<file path="src/rtl/mem_if_pkg.sv">
// Shared encodings for the processor-side data memory request/stall interface:
// FSM states, sign_mask constants, response error codes and the LED register address.
package mem_if_pkg;

  typedef enum logic [2:0] {
    IDLE,
    ISSUE,
    WAIT_ACK,
    WAIT_DONE,
    RESP
  } state_e;

  // Low three bits select the byte lanes; bit 3 requests sign extension of loads.
  localparam logic [3:0] MASK_B   = 4'b0001;
  localparam logic [3:0] MASK_H   = 4'b0011;
  localparam logic [3:0] MASK_W   = 4'b0111;
  localparam int         SIGN_BIT = 3;

  localparam logic [1:0] ERR_NONE     = 2'b00;
  localparam logic [1:0] ERR_MISALIGN = 2'b01;
  localparam logic [1:0] ERR_TIMEOUT  = 2'b10;
  localparam logic [1:0] ERR_FUNCT3   = 2'b11;

  localparam logic [31:0] DEFAULT_LED_ADDR = 32'h0000_2000;

  localparam logic [2:0] F3_B  = 3'b000;
  localparam logic [2:0] F3_H  = 3'b001;
  localparam logic [2:0] F3_W  = 3'b010;
  localparam logic [2:0] F3_BU = 3'b100;
  localparam logic [2:0] F3_HU = 3'b101;

  function automatic logic [3:0] signed_mask(input logic [3:0] lanes);
    logic [3:0] m;
    m           = lanes;
    m[SIGN_BIT] = 1'b1;
    return m;
  endfunction

endpackage

</file>
<file path="src/rtl/mem_mask_decode.sv">
// Combinational funct3/store/address decode: produces the memory sign_mask and
// flags illegal funct3 encodings and misaligned accesses.
module mem_mask_decode
  import mem_if_pkg::*;
#(
  parameter logic [31:0] LED_ADDR = DEFAULT_LED_ADDR
) (
  input  logic [2:0]  funct3,
  input  logic        store,
  input  logic [31:0] addr,
  output logic [3:0]  sign_mask,
  output logic        illegal,
  output logic        misaligned
);

  logic half_access;
  logic word_access;

  always_comb begin
    sign_mask   = '0;
    illegal     = 1'b0;
    half_access = 1'b0;
    word_access = 1'b0;
    case (funct3)
      F3_B: sign_mask = signed_mask(MASK_B);
      F3_H: begin
        sign_mask   = signed_mask(MASK_H);
        half_access = 1'b1;
      end
      F3_W: begin
        sign_mask   = MASK_W;
        word_access = 1'b1;
      end
      F3_BU: begin
        sign_mask = MASK_B;
        illegal   = store;
      end
      F3_HU: begin
        sign_mask   = MASK_H;
        half_access = 1'b1;
        illegal     = store;
      end
      default: illegal = 1'b1;
    endcase
    // Stores have nothing to extend.
    if (store) begin
      sign_mask[SIGN_BIT] = 1'b0;
    end
  end

  // The LED register only takes full-word stores; narrower ones are reported as misaligned.
  assign misaligned = (half_access & addr[0])
                    | (word_access & (addr[1:0] != 2'b00))
                    | (store & (addr == LED_ADDR) & ~word_access);

endmodule

</file>
<file path="src/rtl/mem_access_unit.sv">
// Pipeline-side initiator for the data memory: accepts one load/store per handshake,
// issues a single-cycle strobe, follows the responder's clk_stall and pulses a response.
module mem_access_unit
  import mem_if_pkg::*;
#(
  parameter int          ACK_TIMEOUT = 8,
  parameter logic [31:0] LED_ADDR    = DEFAULT_LED_ADDR
) (
  input  logic        clk,
  input  logic        reset,
  input  logic        req_valid,
  output logic        req_ready,
  input  logic        req_store,
  input  logic [2:0]  req_funct3,
  input  logic [31:0] req_addr,
  input  logic [31:0] req_wdata,
  output logic        rsp_valid,
  output logic [31:0] rsp_rdata,
  output logic        rsp_err,
  output logic [1:0]  rsp_err_code,
  output logic [31:0] mem_addr,
  output logic [31:0] mem_write_data,
  output logic        mem_memwrite,
  output logic        mem_memread,
  output logic [3:0]  mem_sign_mask,
  input  logic [31:0] mem_read_data,
  input  logic        mem_clk_stall,
  output logic        busy
);

  localparam int               CNT_W    = (ACK_TIMEOUT > 1) ? $clog2(ACK_TIMEOUT) : 1;
  localparam logic [CNT_W-1:0] CNT_LAST = CNT_W'(ACK_TIMEOUT - 1);

  state_e           state_q, state_d;
  logic [CNT_W-1:0] cnt_q, cnt_d;
  logic             store_q, store_d;
  logic [31:0]      addr_q, addr_d;
  logic [31:0]      wdata_q, wdata_d;
  logic [3:0]       mask_q, mask_d;
  logic             memread_q, memread_d;
  logic             memwrite_q, memwrite_d;
  logic             rsp_valid_q, rsp_valid_d;
  logic [31:0]      rsp_rdata_q, rsp_rdata_d;
  logic             rsp_err_q, rsp_err_d;
  logic [1:0]       rsp_code_q, rsp_code_d;

  logic [3:0] dec_mask;
  logic       dec_illegal;
  logic       dec_misaligned;
  logic       accept;

  mem_mask_decode #(
    .LED_ADDR(LED_ADDR)
  ) u_decode (
    .funct3    (req_funct3),
    .store     (req_store),
    .addr      (req_addr),
    .sign_mask (dec_mask),
    .illegal   (dec_illegal),
    .misaligned(dec_misaligned)
  );

  // A stall still high in IDLE belongs to an abandoned transaction; wait it out.
  assign req_ready = (state_q == IDLE) & ~mem_clk_stall & ~reset;
  assign accept    = req_valid & req_ready;

  always_comb begin
    state_d     = state_q;
    cnt_d       = cnt_q;
    store_d     = store_q;
    addr_d      = addr_q;
    wdata_d     = wdata_q;
    mask_d      = mask_q;
    memread_d   = 1'b0;
    memwrite_d  = 1'b0;
    rsp_valid_d = 1'b0;
    rsp_rdata_d = rsp_rdata_q;
    rsp_err_d   = rsp_err_q;
    rsp_code_d  = rsp_code_q;
    case (state_q)
      IDLE: begin
        if (accept) begin
          store_d = req_store;
          addr_d  = req_addr;
          wdata_d = req_wdata;
          mask_d  = dec_mask;
          if (dec_illegal || dec_misaligned) begin
            state_d     = RESP;
            rsp_valid_d = 1'b1;
            rsp_err_d   = 1'b1;
            rsp_rdata_d = '0;
            rsp_code_d  = dec_illegal ? ERR_FUNCT3 : ERR_MISALIGN;
          end else begin
            state_d    = ISSUE;
            memread_d  = ~req_store;
            memwrite_d = req_store;
          end
        end
      end
      ISSUE: begin
        state_d = WAIT_ACK;
        cnt_d   = '0;
      end
      WAIT_ACK: begin
        if (mem_clk_stall) begin
          state_d = WAIT_DONE;
        end else if (cnt_q == CNT_LAST) begin
          state_d     = RESP;
          rsp_valid_d = 1'b1;
          rsp_err_d   = 1'b1;
          rsp_rdata_d = '0;
          rsp_code_d  = ERR_TIMEOUT;
        end else begin
          cnt_d = cnt_q + CNT_W'(1);
        end
      end
      WAIT_DONE: begin
        if (!mem_clk_stall) begin
          state_d     = RESP;
          rsp_valid_d = 1'b1;
          rsp_err_d   = 1'b0;
          rsp_code_d  = ERR_NONE;
          rsp_rdata_d = store_q ? '0 : mem_read_data;
        end
      end
      RESP: begin
        state_d     = IDLE;
        rsp_rdata_d = '0;
        rsp_err_d   = 1'b0;
        rsp_code_d  = ERR_NONE;
      end
      default: state_d = IDLE;
    endcase
  end

  always_ff @(posedge clk) begin
    if (reset) begin
      state_q     <= IDLE;
      cnt_q       <= '0;
      store_q     <= 1'b0;
      addr_q      <= '0;
      wdata_q     <= '0;
      mask_q      <= '0;
      memread_q   <= 1'b0;
      memwrite_q  <= 1'b0;
      rsp_valid_q <= 1'b0;
      rsp_rdata_q <= '0;
      rsp_err_q   <= 1'b0;
      rsp_code_q  <= ERR_NONE;
    end else begin
      state_q     <= state_d;
      cnt_q       <= cnt_d;
      store_q     <= store_d;
      addr_q      <= addr_d;
      wdata_q     <= wdata_d;
      mask_q      <= mask_d;
      memread_q   <= memread_d;
      memwrite_q  <= memwrite_d;
      rsp_valid_q <= rsp_valid_d;
      rsp_rdata_q <= rsp_rdata_d;
      rsp_err_q   <= rsp_err_d;
      rsp_code_q  <= rsp_code_d;
    end
  end

  assign mem_addr       = addr_q;
  assign mem_write_data = wdata_q;
  assign mem_sign_mask  = mask_q;
  assign mem_memread    = memread_q;
  assign mem_memwrite   = memwrite_q;
  assign rsp_valid      = rsp_valid_q;
  assign rsp_rdata      = rsp_rdata_q;
  assign rsp_err        = rsp_err_q;
  assign rsp_err_code   = rsp_code_q;
  assign busy           = (state_q != IDLE);

endmodule

</file>
<file path="config.mk">
export PLATFORM = ihp-sg13g2
export DESIGN_NAME = mem_access_unit
export DESIGN_NICKNAME = d
export VERILOG_FILES = /design/src/rtl/mem_if_pkg.sv /design/src/rtl/mem_mask_decode.sv /design/src/rtl/mem_access_unit.sv
export SDC_FILE = /design/constraint.sdc
export NUM_CORES = 1
export LEC_CHECK = 0
export BUFFER_PORTS_ARGS = -buffer_cell sg13g2_buf_2
export CORE_ASPECT_RATIO = 0.5
export CORE_MARGIN = 25
export CORE_UTILIZATION = 50
export DETAILED_ROUTE_END_ITERATION = 8
export PLACE_DENSITY = 0.81
export SYNTH_ARGS = -nofsm -noshare
export SYNTH_HDL_FRONTEND = slang
export SYNTH_SLANG_ARGS = --single-unit
</file>
<file path="constraint.sdc">
create_clock -name clk -period 1.7 [get_ports clk]
set_input_delay 0 -clock clk [delete_from_list [all_inputs] [get_ports clk]]
set_output_delay 0 -clock clk [all_outputs]
set_load 0.03 [all_outputs]
</file>
<file path="ihp-sg13g2_excerpts/config.mk">
# Excerpt of ihp-sg13g2/config.mk
# The design's config.mk overrides what is set with ?=.
export DONT_USE_CELLS += \
sg13g2_lgcp_1 \
sg13g2_sighold \
sg13g2_slgcp_1 \
sg13g2_dfrbp_2
export MIN_ROUTING_LAYER    ?= Metal2
export MAX_ROUTING_LAYER    ?= Metal5
</file>
<file path="ihp-sg13g2_excerpts/tech.lef">
# Excerpt of ihp-sg13g2/lef/sg13g2_tech.lef
LAYER Metal2
  TYPE ROUTING ;
  DIRECTION VERTICAL ;
  PITCH 0.48 ;
  WIDTH 0.20 ;
END Metal2
LAYER Metal3
  TYPE ROUTING ;
  DIRECTION HORIZONTAL ;
  PITCH 0.42 ;
  WIDTH 0.20 ;
END Metal3
LAYER Metal4
  TYPE ROUTING ;
  DIRECTION VERTICAL ;
  PITCH 0.48 ;
  WIDTH 0.20 ;
END Metal4
LAYER Metal5
  TYPE ROUTING ;
  DIRECTION HORIZONTAL ;
  PITCH 0.42 ;
  WIDTH 0.20 ;
END Metal5
# Excerpt of ihp-sg13g2/lef/sg13g2_stdcell.lef
SITE CoreSite
  CLASS CORE ;
  SIZE 0.48 BY 3.78 ;
END CoreSite
</file>
<file path="ihp-sg13g2_excerpts/setRC.tcl">
# Excerpt of ihp-sg13g2/setRC.tcl
# kohm/um and pF/um, for estimates until the routed wires are extracted.
set_layer_rc -layer Metal2 -resistance 2.53519E-03 -capacitance 1.69121E-04
set_layer_rc -layer Metal3 -resistance 1.54329E-03 -capacitance 1.82832E-04
set_layer_rc -layer Metal4 -resistance 6.31424E-04 -capacitance 1.66454E-04
set_layer_rc -layer Metal5 -resistance 6.84051E-04 -capacitance 8.57431E-05
set_wire_rc -signal -resistance 2.07259E-03 -capacitance 1.73072E-04
set_wire_rc -clock -resistance 2.48603E-03 -capacitance 1.44812E-04
</file>
<file path="ihp-sg13g2_excerpts/cells.lib">
/* Excerpt of the cell library that the flow read, with its values unchanged. It holds, for a
   selection of cell families, the type with the most instances after synthesis (run 1). It also
   covers part of the worst setup path after layout (run 1). Delay tables are given for some arcs of
   that path, cut to the rows and columns near its slews and loads. Of an arc's conditions, only
   those that set its delay on the path are kept. The other tables are samples, cut to their first
   index points. Everything else is left out. */
/* ihp-sg13g2/lib/sg13g2_stdcell_typ_1p20V_25C.lib */
library (sg13g2_stdcell_typ_1p20V_25C) {
  delay_model : table_lookup;
  capacitive_load_unit (1,pf);
  leakage_power_unit : "1pW";
  time_unit : "1ns";
  voltage_unit : "1V";
  nom_temperature : 25;
  nom_voltage : 1.2;
  operating_conditions (sg13g2_stdcell_typ_1p20V_25C) {
    process : 1;
    temperature : 25;
    voltage : 1.2;
  }
  power_lut_template (POWER_7x7ds1) {
    variable_1 : input_transition_time;
    variable_2 : total_output_net_capacitance;
  }
  lu_table_template (TIMING_DELAY_7x7ds1) {
    variable_1 : input_net_transition;
    variable_2 : total_output_net_capacitance;
  }
  power_lut_template (passive_POWER_7x1ds1) {
    variable_1 : input_transition_time;
  }
  cell (sg13g2_a21o_2) {
    area : 14.5152;
    pin (X) {
      direction : "output";
      function : "((A1*A2)+B1)";
      timing () {
        related_pin : "B1";
        timing_sense : positive_unate;
        timing_type : combinational;
        when : "(A1 * !A2)";
        cell_fall (TIMING_DELAY_7x7ds1) {
          index_1 ("0.0966, 0.174");
          index_2 ("0.001, 0.0468");
          values ( \
            "0.149941, 0.227516", \
            "0.178189, 0.256936" \
          );
        }
      }
    }
    pin (A1) {
      direction : "input";
      capacitance : 0.00289873;
    }
    pin (A2) {
      direction : "input";
      capacitance : 0.00289238;
    }
    pin (B1) {
      direction : "input";
      capacitance : 0.00274853;
    }
  }
  cell (sg13g2_a21oi_1) {
    area : 9.072;
    cell_leakage_power : 114.477;
    pin (Y) {
      direction : "output";
      function : "!((A1*A2)+B1)";
    }
    pin (A1) {
      direction : "input";
      capacitance : 0.00301392;
    }
    pin (A2) {
      direction : "input";
      capacitance : 0.00304949;
    }
    pin (B1) {
      direction : "input";
      capacitance : 0.00287829;
    }
  }
  cell (sg13g2_and2_1) {
    area : 9.072;
    cell_leakage_power : 137.61;
    pin (X) {
      direction : "output";
      function : "(A*B)";
    }
    pin (A) {
      direction : "input";
      capacitance : 0.00254256;
    }
    pin (B) {
      direction : "input";
      capacitance : 0.00253612;
    }
  }
  cell (sg13g2_buf_1) {
    area : 7.2576;
    pin (X) {
      direction : "output";
      function : "A";
      timing () {
        related_pin : "A";
        timing_sense : positive_unate;
        timing_type : combinational;
        cell_rise (TIMING_DELAY_7x7ds1) {
          index_1 ("0.0186, 0.0966");
          index_2 ("0.0234, 0.039, 0.0648, 0.108");
          values ( \
            "0.115315, 0.158891, 0.230819, 0.350969", \
            "0.149228, 0.192875, 0.26469, 0.385024" \
          );
        }
      }
    }
    pin (A) {
      direction : "input";
      capacitance : 0.00226339;
    }
  }
  cell (sg13g2_dfrbpq_1) {
    area : 48.9888;
    cell_leakage_power : 510.516;
    pin (Q) {
      direction : "output";
      function : "IQ";
      timing () {
        related_pin : "CLK";
        timing_sense : non_unate;
        timing_type : rising_edge;
        cell_fall (TIMING_DELAY_7x7ds1) {
          index_1 ("0.0186, 0.0966");
          index_2 ("0.001, 0.0234, 0.039");
          values ( \
            "0.154285, 0.209118, 0.243731", \
            "0.191894, 0.246853, 0.281603" \
          );
        }
      }
    }
    pin (CLK) {
      direction : "input";
      capacitance : 0.00276968;
      internal_power () {
        rise_power (passive_POWER_7x1ds1) {
          index_1 ("0.0186, 0.0966");
          values ( \
            "0.0110468, 0.0106605" \
          );
        }
      }
    }
    pin (D) {
      direction : "input";
      capacitance : 0.00141962;
    }
    pin (RESET_B) {
      direction : "input";
      capacitance : 0.00508666;
    }
    ff (IQ,IQN) {
      clear : "RESET_B'";
      clocked_on : "CLK";
      next_state : "D";
    }
  }
  cell (sg13g2_mux2_2) {
    area : 19.9584;
    pin (X) {
      direction : "output";
      function : "(!S*A0)+(S*A1)";
      timing () {
        related_pin : "S";
        timing_sense : negative_unate;
        timing_type : combinational;
        when : "(A0 * !A1)";
        cell_fall (TIMING_DELAY_7x7ds1) {
          index_1 ("0.174, 0.3294");
          index_2 ("0.001, 0.0468, 0.078");
          values ( \
            "0.214624, 0.293276, 0.331283", \
            "0.245266, 0.323874, 0.36169" \
          );
        }
      }
    }
    pin (A0) {
      direction : "input";
      capacitance : 0.00277208;
    }
    pin (A1) {
      direction : "input";
      capacitance : 0.00287527;
    }
    pin (S) {
      direction : "input";
      capacitance : 0.00504218;
    }
  }
  cell (sg13g2_nand2_1) {
    area : 7.2576;
    cell_leakage_power : 81.2456;
    pin (Y) {
      direction : "output";
      function : "!(A*B)";
      internal_power () {
        related_pin : "B";
        rise_power (POWER_7x7ds1) {
          index_1 ("0.0186, 0.0966, 0.174");
          index_2 ("0.001, 0.0234");
          values ( \
            "0.00191815, 0.00206323", \
            "0.00176814, 0.00192937", \
            "0.00188254, 0.00186873" \
          );
        }
      }
    }
    pin (A) {
      direction : "input";
      capacitance : 0.00288593;
    }
    pin (B) {
      direction : "input";
      capacitance : 0.00297812;
    }
  }
  cell (sg13g2_nand2_2) {
    area : 10.8864;
    pin (Y) {
      direction : "output";
      function : "!(A*B)";
      timing () {
        related_pin : "B";
        timing_sense : negative_unate;
        timing_type : combinational;
        cell_rise (TIMING_DELAY_7x7ds1) {
          index_1 ("0.0186, 0.0966");
          index_2 ("0.001, 0.0468");
          values ( \
            "0.0246127, 0.0903247", \
            "0.0487727, 0.133504" \
          );
        }
      }
    }
    pin (A) {
      direction : "input";
      capacitance : 0.00559162;
    }
    pin (B) {
      direction : "input";
      capacitance : 0.00571313;
    }
  }
  cell (sg13g2_nand2b_1) {
    area : 9.072;
    pin (Y) {
      direction : "output";
      function : "!(!A_N*B)";
      timing () {
        related_pin : "B";
        timing_sense : negative_unate;
        timing_type : combinational;
        cell_fall (TIMING_DELAY_7x7ds1) {
          index_1 ("0.174, 0.3294, 0.6408");
          index_2 ("0.001, 0.0234, 0.039");
          values ( \
            "0.0754259, 0.198831, 0.266945", \
            "0.0940075, 0.24977, 0.326231", \
            "0.118875, 0.329258, 0.423382" \
          );
        }
      }
    }
    pin (A_N) {
      direction : "input";
      capacitance : 0.00224218;
    }
    pin (B) {
      direction : "input";
      capacitance : 0.00302537;
    }
  }
  cell (sg13g2_nor2b_1) {
    area : 9.072;
    cell_leakage_power : 130.258;
    pin (Y) {
      direction : "output";
      function : "!(A+!B_N)";
    }
    pin (A) {
      direction : "input";
      capacitance : 0.00292348;
    }
    pin (B_N) {
      direction : "input";
      capacitance : 0.00226593;
    }
  }
  cell (sg13g2_nor3_1) {
    area : 9.072;
    pin (Y) {
      direction : "output";
      function : "!(A+B+C)";
      timing () {
        related_pin : "B";
        timing_sense : negative_unate;
        timing_type : combinational;
        cell_rise (TIMING_DELAY_7x7ds1) {
          index_1 ("0.0186, 0.0966, 0.174");
          index_2 ("0.0234, 0.039");
          values ( \
            "0.270165, 0.406929", \
            "0.298894, 0.436026", \
            "0.325133, 0.462346" \
          );
        }
      }
    }
    pin (A) {
      direction : "input";
      capacitance : 0.00301098;
    }
    pin (B) {
      direction : "input";
      capacitance : 0.00302226;
    }
    pin (C) {
      direction : "input";
      capacitance : 0.00289876;
    }
  }
}
</file>
# Word-level counts from Yosys, hierarchy flattened
# Cells that the tools add are included.
dict set report op_classes {
  bitwise 15
  n_eq_ne 17
  n_reduce_logical 15
  addsub 1
  mux 40
}
# cell n
set ops {}
lappend ops {{32-bit two-way mux} 6}
lappend ops {{32-bit case mux with 4 select lines} 1}
lappend ops {{32-bit by 14-bit == test with 1-bit output, second input constant} 1}
lappend ops {{3-bit two-way mux} 7}
lappend ops {{4-bit case mux with 5 select lines} 1}
lappend ops {{1-bit two-way mux} 13}
lappend ops {{3-bit == test, second input constant} 4}
lappend ops {{2-bit two-way mux} 6}
lappend ops {{3-bit case mux with 4 select lines} 1}
lappend ops {{2-bit inequality test, second input constant} 5}
lappend ops {{3-bit by 2-bit == test with 1-bit output, second input constant} 3}
lappend ops {{2-bit case mux with 4 select lines} 1}
lappend ops {{1-bit bitwise AND} 7}
lappend ops {{3-bit by 1-bit == test with 1-bit output, second input constant} 2}
lappend ops {{3-bit logical NOT} 2}
lappend ops {{1-bit inverter} 6}
lappend ops {{3-bit case mux with 2 select lines} 1}
lappend ops {{3-bit AND reduction} 2}
lappend ops {{6-bit AND reduction} 1}
lappend ops {{1-bit case mux with 4 select lines} 1}
lappend ops {{2-bit nonzero test} 2}
lappend ops {{4-bit nonzero test} 1}
lappend ops {{2-bit OR reduction} 2}
lappend ops {{4-bit OR reduction} 1}
lappend ops {{other kinds (10)} 11}
dict set report word_totals {
  register_bits 113
  output_inout_bits 108
}

# Longest topological paths before layout
# Gate-level depths: netlist (run 1).
dict set report logic_depth {
  ltp_word 10
  depth_mapped 10
}

# Modules after synthesis
# From an unflattened synthesis (run 1), not the netlist that was laid out.
dict set report hier_totals {
  hier_cells 551
  area_unflattened_um2 9832.2
}
# module seq_area_each_um2 area_each_um2 n_inst cells_per_inst
set by_module_without_submodules {}
lappend by_module_without_submodules {mem_access_unit 5535.7 9552.8 1 527}
lappend by_module_without_submodules {mem_mask_decode 0.0 279.4 1 24}

# Worst setup path after synthesis (run 1)
# Ideal clock, no wire load.
dict set report synth_timing {
  path_kind {flip-flop to flip-flop}
  from {register state_q[2]}
  to {register rsp_code_q[1] (netlist: rsp_err_code[1])}
  period_less_slack_ps 1174
  arrival_time_ps 1052
  path_slack_ps 526
  stages_incl_launch_ff 9
  required_ps 1578
  path_buffers 3
  cell_sequence {dfrbpq_1 > buf_4 > nor3_1 > nand2b_1 > a21o_2 > nand2_2 > buf_8 > buf_16 > mux2_1}
}
dict set report synth_via {
  elab_chain_len 6
}
# element line
set synth_lines {}
lappend synth_lines {{from (decl)} mem_access_unit.sv:34} ;# state_e state_q, state_d;
lappend synth_lines {{from (signal assigned)} mem_access_unit.sv:151} ;# state_q <= state_d;
lappend synth_lines {{3-bit logical NOT} {mem_access_unit.sv:64, mem_access_unit.sv:80}}
lappend synth_lines {{1-bit bitwise AND (2 in series)} mem_access_unit.sv:64} ;# assign req_ready = (state_q == IDLE) & ~mem_clk_stall & ~reset;
lappend synth_lines {{1-bit bitwise AND} mem_access_unit.sv:65} ;# assign accept = req_valid & req_ready;
lappend synth_lines {{2-bit inequality test (no source line)} n/a}
lappend synth_lines {{6-bit AND reduction (no source line)} n/a}
lappend synth_lines {{to (signal assigned)} mem_access_unit.sv:162} ;# rsp_code_q <= rsp_code_d;
lappend synth_lines {{to (decl)} mem_access_unit.sv:45} ;# logic [1:0] rsp_code_q, rsp_code_d;
# Several ways; a longest one is shown, not always the timed one.
# A chain may end at the register's enable or synchronous reset.

# Worst setup path after layout (run 1)
dict set report layout_timing {
  from {register state_q[2]}
  to {register rsp_rdata_q[21] (netlist: rsp_rdata[21])}
}
dict set report layout_via {
  elab_chain_len 6
}
# element line
set layout_lines {}
lappend layout_lines {{3-bit logical NOT} {mem_access_unit.sv:64, mem_access_unit.sv:80}}
lappend layout_lines {{1-bit bitwise AND (2 in series)} mem_access_unit.sv:64}
lappend layout_lines {{1-bit bitwise AND} mem_access_unit.sv:65}
lappend layout_lines {{2-bit inequality test (no source line)} n/a}
lappend layout_lines {{6-bit AND reduction (no source line)} n/a}
lappend layout_lines {{to (signal assigned)} mem_access_unit.sv:160} ;# rsp_rdata_q <= rsp_rdata_d;
lappend layout_lines {{to (decl)} mem_access_unit.sv:43} ;# logic [31:0] rsp_rdata_q, rsp_rdata_d;
# Several ways; a longest one is shown, not always the timed one.

# Use of the excerpt's cells after synthesis (run 1)
# cell_type n area_um2
set synth_cells_by_type {}
lappend synth_cells_by_type {nand2_1 144 1045.1}
lappend synth_cells_by_type {dfrbpq_1 113 5535.7}
lappend synth_cells_by_type {a21oi_1 73 662.3}
lappend synth_cells_by_type {nor2b_1 37 335.7}
lappend synth_cells_by_type {and2_1 34 308.4}
lappend synth_cells_by_type {buf_1 27 196.0}
lappend synth_cells_by_type {nor3_1 13 117.9}
lappend synth_cells_by_type {nand2b_1 5 45.4}
lappend synth_cells_by_type {mux2_2 4 79.8}
lappend synth_cells_by_type {nand2_2 2 21.8}
lappend synth_cells_by_type {a21o_2 1 14.5}
lappend synth_cells_by_type {{other types (24)} 107 1449.5}
lappend synth_cells_by_type {total 560 9812.1}

# Cell delays on the worst setup path of the routed design (run 1)
# Loads are pin plus wire capacitance. Wire resistance can move a delay away from a plain table lookup.
dict set report layout_launch {
  path_kind {flip-flop to flip-flop}
  launch_clk_at_ns 0.3577
}
# cell_type arc edges wire_delay_in_ns input_transition_ns load_cap_pF arc_delay_ns t_out_ns
set layout_arcs {}
lappend layout_arcs {dfrbpq_1 {CLK -> Q} {rise -> fall} 0.0000 0.0246 0.0292 0.2242 0.5819}
lappend layout_arcs {nor3_1 {B -> Y} {fall -> rise} 0.0009 0.0951 0.0285 0.3432 0.9260}
lappend layout_arcs {nand2b_1 {B -> Y} {rise -> fall} 0.0005 0.3793 0.0101 0.1644 1.0910}
lappend layout_arcs {a21o_2 {B1 -> X} {fall -> fall} 0.0001 0.1124 0.0212 0.1896 1.2807}
lappend layout_arcs {nand2_2 {B -> Y} {fall -> rise} 0.0006 0.0572 0.0291 0.0823 1.3637}
lappend layout_arcs {buf_1 {A -> X} {rise -> rise} 0.0006 0.0755 0.0585 0.2374 1.6016}
lappend layout_arcs {mux2_2 {S -> X} {rise -> fall} 0.0004 0.2422 0.0037 0.2327 1.8347}
dict set report layout_path_end {
  arrival_time_ns 1.8347
  required_ns 1.9370
  path_slack_ns 0.1023
}

==> impl_metrics.py, run 1 <==
metrics = {
    "placed_design": {
        "dpl_cell_area_um2": 12500,
        "hpwl_mm": 20.0,
        "routabilityCongestion": 0.571,
        "port_buffers": 211,
        "dp_slack_ns": 0.187,
    },
    "setup_path": {
        "cp_max_fo": 8,
        "reg2reg_from": "state_q[2]$_SDFFE_PP0P_",
        "cp_slowest_cell": "nor3_1",
        "max_stage_delay_ns": 0.34,
        "startpoint": "state_q[2]$_SDFFE_PP0P_",
        "critical_path_arrival_ns": 1.83,
        "crit_family": "simple AND/OR/NAND/NOR gates",
        "reg2reg_setup_slack_ns": 0.10,
        "crit_path_start_kind": "register",
        "end_kind": "register",
        "worstRegToRegCells": 6,
        "path_cells": "nor3_1, nand2b_1, a21o_2, nand2_2, buf_1, mux2_2",
        "path_class": "reg2reg",
        "critical_path_buf_inv_count": 1,
        "regToRegEndpoint": "rsp_rdata[21]$_SDFFE_PP0P_",
        "crit_required_ns": 1.94,
    },
    "layout": {
        "post-route-util_pct": 84.4,
        "syn2layout_area_growth_pct": 60.4,
        "layout.nets": 1155,
        "final_cell_area_um2": 15700,
        "drive_gt1_share_pct": 26.0,
        "num_antenna_cells": 0,
    },
    "synth": {
        "avgSynthCellArea_um2": 17.5,
        "synthTopCellsByArea": "dfrbpq_1 56%, nand2_1 11%, a21oi_1 6.7%",
        "yosys.area.top_type": "dfrbpq_1",
        "yosys_register_bits": 113,
        "ys.flop_type": "dfrbpq_1",
        "syn_area_um2": 9810,
        "yosys_warnings": 1,
        "synth_top_area_share_pct": 56.4,
        "synthDistinctLibCells": 35,
        "postSynthCellCount": 560,
        "yosysSeqAreaShare_pct": 56.4,
    },
    "clocking": {
        "cts_max_path_buffers": 3,
        "cts.sinks": 113,
        "root_buffer": "buf_8",
        "htree_levels": 5,
        "cts_tree": "built",
        "path_clk_slew_ns": 0.02,
        "numCtsBuffers": 49,
        "worst_skew_pair.late_latency_ns": 0.36,
        "ctsResizeCount": 0,
        "cts_setup_buffers": 0,
    },
    "drt": {
        "vias": 5940,
        "drtIter0Drc": 614,
        "wl_mm": 31.6,
        "via_per_inst": 5.58,
        "antenna_left": 0,
        "drt_pass1_iterations": 5,
        "avgRoutedWirePerCell_um": 29.7,
        "drc": 0,
    },
    "status": {
        "status": "complete, but fails checks",
        "violations": "fanout limit",
    },
    "grt": {
        "grt_overflow": 0,
        "grt_max_degree": 17,
        "grt_pass1_vias": 5838,
        "grt_pass1_wl_mm": 46.4,
        "antenna_found_initial": 0,
        "grt_util_all_layers_pct": 11.2,
    },
    "sta": {
        "finalMaxSlewViolations": 0,
        "hold_viol": 0,
        "final.setup_skew_ns": 0.00584,
        "final.period_utilization_pct": 94.0,
        "period_needed_ns": 1.60,
        "rsz0062_at_grt": "false",
        "drv_fanout": 1,
        "max_slew_margin_pct": 84.9,
        "setup_tns_ns": 0,
        "final.setup.worst_slack_ns": 0.102,
        "clock.fmax_mhz": 626,
        "finalSetupViolCount": 0,
        "tightest_slew_ns": 0.379,
    },
    "min_path": {
        "hold_end": "mem_write_data[5]$_SDFFE_PP0P_",
        "hold_path_depth": 4,
        "hp-start": "req_valid",
        "hold_path.class": "in2reg",
    },
    "floorplan": {
        "die_w_um": 248,
        "ios": 212,
        "taps": 0,
        "start_util_pct": 52.6,
        "die_h_um": 149,
        "die-area_um2": 37000,
        "placementRows": 25,
        "fp.coreArea_um2": 18600,
    },
    "power_and_ir_drop": {
        "power_density_nw_per_um2": 605,
        "power_w": 0.00952,
        "p_leak_nw": 341,
        "vdd_drop_max_uv": 18100,
    },
    "flow_run": {
        "cap_violations": 0,
    },
}
## synthesized netlist by cell type, types with 2 or more instances
master    instances
and3_1            2
nand4_1           2
a22oi_1           5
nand2b_1          5
nor4_1            5
nor2b_1          37
or2_1             2
dfrbpq_1        113
nand2_1         144
a221oi_1          2
nand2_2           2
buf_16            3
o21ai_1          10
buf_1            27
buf_4             2
nor2_2            2
buf_2             7
mux2_2            4
mux2_1           30
a21oi_1          73
nor4_2            2
inv_1             8
a21o_1            3
and4_1            2
nor3_1           13
and2_1           34
buf_8             2
nor2_1           12
## how the worst max path moves through the flow
stage / depth (start not counted) / slack, ns / end
floorplan: 8 / 0.53 / rsp_err_code[1]$_SDFFE_PP0P_
global placement: 8 / 0.22 / rsp_rdata[21]$_SDFFE_PP0P_
detailed placement: 8 / 0.19 / rsp_rdata[21]$_SDFFE_PP0P_
CTS: 9 / 0.18 / rsp_rdata[29]$_SDFFE_PP0P_
global route: 6 / 0.006 / rsp_rdata[6]$_SDFFE_PP0P_
finish: 6 / 0.10 / rsp_rdata[21]$_SDFFE_PP0P_
## sequential cells by signal (all words and copies together) (netlist names), 2 cells and up
signal,flops
state_q,3
rsp_err_code,2
mem_sign_mask,4
mem_write_data,32
rsp_rdata,32
cnt_q,3
mem_addr,32
## metrics by stage
stage / cells / hold WS [ns]
after floorplan: 672 / 0.0587
after global placement: 897 / 0.170
after detailed placement: 897 / 0.174
after CTS: 1064 / 0.0447
after global routing: 1064 / 0.0540
final: 1064 / 0.0605
## kinds of logic (layout without fill, tap and decap cells)
family	count (synthesis)	count (layout)	synth area share, %
AOI/OAI and AO/OA	94	94	9.06
buffers and inverters	49	441	5.25
DFF	113	113	56.4
muxes	34	34	6.36
other	1	113	0.0740
and+or+nand+nor	269	269	22.8
## worst reg2reg max path: stages, from the launching register on
cell and delay [ns]:
dfrbpq_1 0.22, nor3_1 0.34, nand2b_1 0.16, a21o_2 0.19, nand2_2 0.08, buf_1 0.24
mux2_2 0.23
## repair_timing
item | CTS | global route
endpoints found under the hold margin | 111 | 0
endpoints found under the setup margin | 0 | 1
hold buffers | 103 | 0
## where the power goes
| group | total [W] | internal (W) | switching [W] |
|---|---|---|---|
| clock network | 0.00397 | 0.00281 | 0.00116 |
| registers | 0.00394 | 0.00386 | 0.0000784 |
| logic | 0.00162 | 0.000709 | 0.000911 |
## placed cells by master, fill, tap and decap left out, drive strengths merged, types with 23 or more instances in the layout
| cell | n |
|---|---|
| nand2 | 146 |
| dfrbpq | 113 |
| a21oi | 73 |
| and2 | 34 |
| inv | 23 |
| tiehi | 113 |
| dlygate4sd3 | 103 |
| buf | 315 |
| mux2 | 34 |
| nor2b | 38 |
## cell type report
cell class | count | area, µm²
clock buffers | 49 | 1500
repair buffers | 369 | 4000
fillers | 612 | 2900
flip-flops and latches | 113 | 5540
clock inverters | 15 | 81.6
multi-input cells | 397 | 3750
inverters | 8 | 43.5
tie cells | 113 | 820
## layer usage
layer   vias up  GRT usage (%)  wire length (µm)
Metal3      341           14.0             11000
Metal1     2816              -                 -
Metal5        -              0                14
Metal2     2776           32.6             18100
Metal4        7          0.756              2540
Note: power is estimated with default switching activity, not from simulation.
==> run 2: changes to the inputs <==
--- a/config.mk
+++ b/config.mk
@@ -5,12 +5,14 @@
 export SDC_FILE = /design/constraint.sdc
 export NUM_CORES = 1
 export LEC_CHECK = 0
+export ABC_AREA = 1
 export BUFFER_PORTS_ARGS = -buffer_cell sg13g2_buf_2
+export CAP_MARGIN = 5
 export CORE_ASPECT_RATIO = 0.5
 export CORE_MARGIN = 25
 export CORE_UTILIZATION = 50
 export DETAILED_ROUTE_END_ITERATION = 8
-export PLACE_DENSITY = 0.81
+export PLACE_DENSITY = 0.8
 export SYNTH_ARGS = -nofsm -noshare
 export SYNTH_HDL_FRONTEND = slang
 export SYNTH_SLANG_ARGS = --single-unit
==> impl_metrics.py, run 2 <==
metrics = {
    "placed_design": {
        "routabilityCongestion": 0.546,
        "port_buffers": 211,
        "dp_slack_ns": 0.152,
        "hpwl_mm": 20.0,
        "dpl_cell_area_um2": 12700,
    },
    "synth": {
        "syn_area_um2": 9990,
        "ys.flop_type": "dfrbpq_1",
        "yosysSeqAreaShare_pct": 55.4,
        "synthMostInstantiatedCell": "dfrbpq_1",
        "avgSynthCellArea_um2": 15.7,
        "synthTopCellsByArea": "dfrbpq_1 55%, a21oi_1 7.1%, nor2_2 6.6%",
        "postSynthCellCount": 637,
        "synth_top_area_share_pct": 55.4,
        "yosys-top-cells-count": "113 x dfrbpq_1, 88 x nand2_1, 84 x inv_1",
        "yosys.area.top_type": "dfrbpq_1",
        "yosys_warnings": 1,
        "yosys_register_bits": 113,
        "synthDistinctLibCells": 21,
    },
    "power_and_ir_drop": {
        "vdd_drop_max_uv": 19500,
        "power_density_nw_per_um2": 726,
        "p_leak_nw": 379,
    },
    "status": {
        "status": "complete, but fails checks",
        "violations": "fanout limit",
    },
    "sta": {
        "clock.fmax_mhz": 631,
        "tightest_slew_ns": 0.256,
        "period_needed_ns": 1.58,
        "final.setup_skew_ns": 0.00556,
        "finalMaxSlewViolations": 0,
        "drv_fanout": 1,
        "final.setup.worst_slack_ns": 0.116,
        "timing.hold.ws_ns": 0.166,
        "final.period_utilization_pct": 93.2,
        "setup_tns_ns": 0,
        "finalSetupViolCount": 0,
        "hold_viol": 0,
        "max_slew_margin_pct": 89.8,
    },
    "grt": {
        "grt_util_all_layers_pct": 10.2,
        "grt_max_degree": 17,
        "grt_pass1_wl_mm": 43.5,
        "grt_pass1_vias": 6027,
        "antenna_found_initial": 0,
        "grt_overflow": 0,
    },
    "layout": {
        "layout.nets": 1245,
        "syn2layout_area_growth_pct": 60.4,
        "final_cell_mix": "214 x buf_2, 113 x dfrbpq_1, 113 x tiehi, 103 x dlygate4sd3_1, 99 x inv_1",
        "final_cell_area_um2": 16000,
        "drive_gt1_share_pct": 28.5,
        "num_antenna_cells": 0,
        "fillers": 725,
        "final_common_cell": "buf_2",
    },
    "floorplan": {
        "fp.coreArea_um2": 19600,
        "die-area_um2": 37500,
        "start_util_pct": 51.0,
        "die_h_um": 150,
        "taps": 0,
        "ios": 212,
        "die_w_um": 250,
        "placementRows": 26,
    },
    "drt": {
        "drc": 0,
        "drt_pass1_iterations": 4,
        "via_per_inst": 5.34,
        "avgRoutedWirePerCell_um": 25.3,
        "vias": 6165,
        "wl_mm": 29.2,
        "drtIter0Drc": 546,
        "antenna_left": 0,
    },
    "setup_path": {
        "critical_path_arrival_ns": 1.83,
        "worstRegToRegCells": 9,
        "crit_required_ns": 1.94,
        "path_class": "in2reg",
        "cp_max_fo": 7,
        "end_kind": "register",
        "crit_path_start_kind": "primary input",
    },
    "clocking": {
        "numCtsBuffers": 49,
        "cts.sinks": 113,
        "worst_skew_pair.late_latency_ns": 0.36,
        "path_clk_slew_ns": 0.02,
        "htree_levels": 5,
        "cts_max_path_buffers": 3,
        "root_buffer": "buf_8",
        "cts_tree": "built",
    },
    "flow_run": {
        "cap_violations": 0,
    },
    "min_path": {
        "hold_path.class": "in2reg",
        "hold_path_depth": 3,
    },
}
-- run 2: changes by cell type in the layout (fill, tap and decap cells not counted), sizes merged, moves of 34 or more --
cell,before,now
nand3,1,40
mux2,34,0
nand2,146,90
o21ai,10,73
inv,23,100
nor2,14,94
and2,34,0
-- run 2: logic make-up after synthesis --
family / count (synthesis) / synth area share [%]
simple gates: 244 / 21.2
compound gates: 151 / 13.7
buf+inv: 128 / 9.55
flops: 113 / 55.4
other cells: 1 / 0.0726
-- run 2: report_power, final --
part	internal, W	switching [W]	total (W)
logic	0.00115	0.00194	0.00309
clock network	0.00281	0.00112	0.00393
registers	0.00439	0.000227	0.00462
-- run 2: stage by stage --
step	cells	util, %	power, W
2_1_floorplan	749	-	0.00680
3_3_place_gp	984	65.0	0.00739
3_5_place_dp	984	65.0	0.00749
4_1_cts	1151	81.7	0.0116
5_1_grt	1154	81.9	0.0121
6_report	1154	81.9	0.0116
-- run 2: final timing paths --
check | start | to | slack, ns
worst max-delay path | req_addr[0] | rsp_rdata[2]$_SDFFE_PP0P_ | 0.12
worst min-delay path | req_store | mem_memread$_SDFF_PP0_ | 0.17
worst max register to register | state_q[1]$_SDFFE_PP0P_ | mem_write_data[27]$_SDFFE_PP0P_ | 0.17
worst min register to register | mem_addr[12]$_SDFFE_PP0P_ | mem_addr[12]$_SDFFE_PP0P_ | 0.28
-- run 2: critical path: stages --
cell and delay, ns:
dlygate4sd3_1 0.37, buf_2 0.10, nor2_1 0.12, nor2b_1 0.14, nand2_1 0.08, nor2b_1 0.09, nand2_1 0.11, nand3_1 0.08
buf_4 0.11, buf_1 0.15, buf_1 0.18, nand3_1 0.14, nand2_1 0.11, nor2_2 0.05
-- run 2: routing by layer --
metal	track usage (%)	wire, µm	vias to the layer above	part of all wire [%]
Metal4	0.358	1550	2	5.3
Metal5	0	1	-	0.0034
Metal3	12.9	10100	285	34
Metal2	29.9	17600	2846	60
Metal1	-	-	3032	-
-- run 2: repair_timing --
action	CTS	global route
setup buffers	0	3
hold endpoints to repair	109	0
gates resized for setup	0	2
endpoints found under the setup margin	0	2
hold buffers	103	0
-- run 2: final cells by class --
type / count / area [µm²] / share of cell area (%)
Sequential cell: 113 / 5540 / 34.5
Timing Repair Buffer: 384 / 4120 / 25.7
Multi-Input combinational cell: 395 / 3490 / 21.8
Clock buffer: 49 / 1500 / 9.39
Tie cell: 113 / 820 / 5.12
Inverter: 85 / 475 / 2.97
Clock inverter: 15 / 81.6 / 0.509
==> run 3: changes to the inputs <==
==> constraint.sdc (replaced) <==
create_clock -name clk -period 1.7 [get_ports clk]
set_input_delay 0.34 -clock clk [delete_from_list [all_inputs] [get_ports clk]]
set_output_delay 0.34 -clock clk [all_outputs]
set_load 0.03 [all_outputs]
==> impl_metrics.py, run 3 (synthesis results as in run 2) <==
metrics = {
    "status": {
        "status": "complete, but fails checks",
        "violations": "fanout limit",
    },
    "drt": {
        "wl_metal4_um": 708,
        "wl_metal2_mm": 15.1,
        "vias": 5159,
        "metal3_length_mm": 9.07,
        "via_per_inst": 4.93,
        "antenna_left": 0,
        "drtIter0Drc": 338,
        "avgRoutedWirePerCell_um": 23.8,
        "drc": 0,
        "wl_mm": 24.9,
        "drt_pass1_iterations": 4,
    },
    "clocking": {
        "numCtsBuffers": 49,
        "root_buffer": "buf_8",
        "path_clk_slew_ns": 0.02,
        "cts-hold-fix-buffers": 0,
        "worst_skew_pair.late_latency_ns": 0.36,
        "cts_tree": "built",
        "cts.sinks": 113,
        "cts_setup_buffers": 0,
        "htree_levels": 5,
        "ctsResizeCount": 0,
        "cts_max_path_buffers": 3,
    },
    "grt": {
        "antenna_found_initial": 0,
        "grt_max_degree": 17,
        "grt_pass1_vias": 5308,
        "grt_overflow": 0,
        "grt_pass1_wl_mm": 36.9,
        "grt_util_all_layers_pct": 8.72,
    },
    "power_and_ir_drop": {
        "seq_power_share_pct": 40.4,
        "p_leak_nw": 422,
        "combPwrFrac_pct": 25.4,
        "p_int_w": 0.00823,
        "swShare_pct": 27.9,
        "power_w": 0.0114,
        "switchingPower_w": 0.00318,
        "power_density_nw_per_um2": 797,
        "vdd_drop_max_uv": 27400,
        "pwr-share-clk_pct": 34.3,
    },
    "sta": {
        "setup_tns_ns": 0,
        "period_needed_ns": 1.51,
        "hold_viol": 0,
        "final.setup_skew_ns": 0.00772,
        "rsz0062_at_grt": "false",
        "final.period_utilization_pct": 88.9,
        "finalSetupViolCount": 0,
        "drv_fanout": 1,
        "tightest_slew_ns": 0.261,
        "clock.fmax_mhz": 662,
        "finalMaxSlewViolations": 0,
        "max_slew_margin_pct": 89.6,
    },
    "setup_path": {
        "cp_slowest_cell": "dfrbpq_1",
        "crit_family": "simple AND/OR/NAND/NOR gates",
        "crit_path_start_kind": "register",
        "reg2reg_from": "state_q[1]$_SDFFE_PP0P_",
        "path_cells": "nor3_2, nand3_1, nand2_2, o21ai_1, nor2_2, buf_2, buf_4, nand3_1, nand2_1, nor2_2",
        "crit_required_ns": 1.95,
        "reg2reg_setup_slack_ns": 0.19,
        "critical_path_arrival_ns": 1.76,
        "path_class": "reg2reg",
        "cp_max_fo": 8,
        "startpoint": "state_q[1]$_SDFFE_PP0P_",
        "worstRegToRegCells": 10,
        "max_stage_delay_ns": 0.22,
        "cp-endpoint": "rsp_rdata[29]$_SDFFE_PP0P_",
        "critical_path_buf_inv_count": 2,
        "end_kind": "register",
        "cp.depth": 10,
        "regToRegEndpoint": "rsp_rdata[29]$_SDFFE_PP0P_",
    },
    "floorplan": {
        "taps": 0,
        "die_w_um": 250,
        "ios": 212,
        "fp.coreArea_um2": 19600,
        "placementRows": 26,
        "die-area_um2": 37500,
        "die_h_um": 150,
        "start_util_pct": 51.0,
    },
    "layout": {
        "final_cell_mix": "216 x buf_2, 113 x dfrbpq_1, 113 x tiehi, 99 x inv_1, 88 x nand2_1",
        "fillers": 955,
        "layout.nets": 1138,
        "final_common_cell": "buf_2",
        "syn2layout_area_growth_pct": 43.3,
        "drive_gt1_share_pct": 31.6,
        "seqCellArea_um2": 5540,
        "multiInputGateArea_um2": 3490,
        "num_antenna_cells": 0,
    },
    "placed_design": {
        "port_buffers": 211,
        "hpwl_mm": 20.0,
        "routabilityCongestion": 0.542,
    },
    "min_path": {
        "hold_path.class": "in2reg",
    },
    "flow_run": {
        "cap_violations": 0,
    },
}
[run 3: changes by cell type in the layout (fill, tap and decap cells not counted)]
cell	change
buf_1	-6
dlygate4sd3_1	-103
buf_2	+2
[run 3: metrics by stage]
stage | cell area, µm² | setup slack, ns | hold slack (ns) | cells | util [%]
after floorplan | 10800 | 0.329 | 0.265 | 749 | -
after global placement | 12700 | 0.0370 | 0.273 | 983 | 65.0
after detailed placement | 12700 | 0.0448 | 0.278 | 983 | 65.0
after CTS | 14300 | 0.194 | 0.123 | 1047 | 73.1
after global routing | 14300 | 0.0767 | 0.130 | 1047 | 73.1
final | 14300 | 0.189 | 0.143 | 1047 | 73.1
[run 3: worst min path at each step]
stage	from	end	slack (ns)	cells after the start
floorplan	cnt_q[2]$_SDFFE_PP0P_	cnt_q[2]$_SDFFE_PP0P_	0.26	2
finish	req_store	mem_memread$_SDFF_PP0_	0.14	2
detailed placement	mem_write_data[4]$_SDFFE_PP0P_	mem_write_data[4]$_SDFFE_PP0P_	0.28	2
global placement	mem_addr[23]$_SDFFE_PP0P_	mem_addr[23]$_SDFFE_PP0P_	0.27	2
global route	req_store	mem_memread$_SDFF_PP0_	0.13	2
CTS	req_store	mem_memread$_SDFF_PP0_	0.12	2
[run 3: layout make-up]
class	instances	area share (%)
timing repair buffer	277	16.8
clock buffer	49	10.5
tie	113	5.73
multi-input combinational	395	24.4
sequential	113	38.7
inverter	85	3.32
clock inverter	15	0.570
[run 3: worst reg2reg max path, delay by kind of cell (launching register included)]
family,cells,stage delay [ns]
and+or+nand+nor,7,0.79
AOI/OAI and AO/OA,1,0.10
DFF,1,0.22
buffers and inverters,2,0.29
[run 3: power groups by stage]
stage	registers, W	logic (W)	clock network [W]
6_report	0.00461	0.00289	0.00391
5_1_grt	0.00465	0.00317	0.00411
4_1_cts	0.00461	0.00291	0.00394
3_5_place_dp	0.00463	0.00288	0
3_3_place_gp	0.00461	0.00281	0
2_1_floorplan	0.00506	0.00174	0
[run 3: metal layers]
layer	share of wire (%)	global-route usage, %
Metal5	0	0
Metal4	2.8	0
Metal3	36	11.7
Metal2	61	24.8
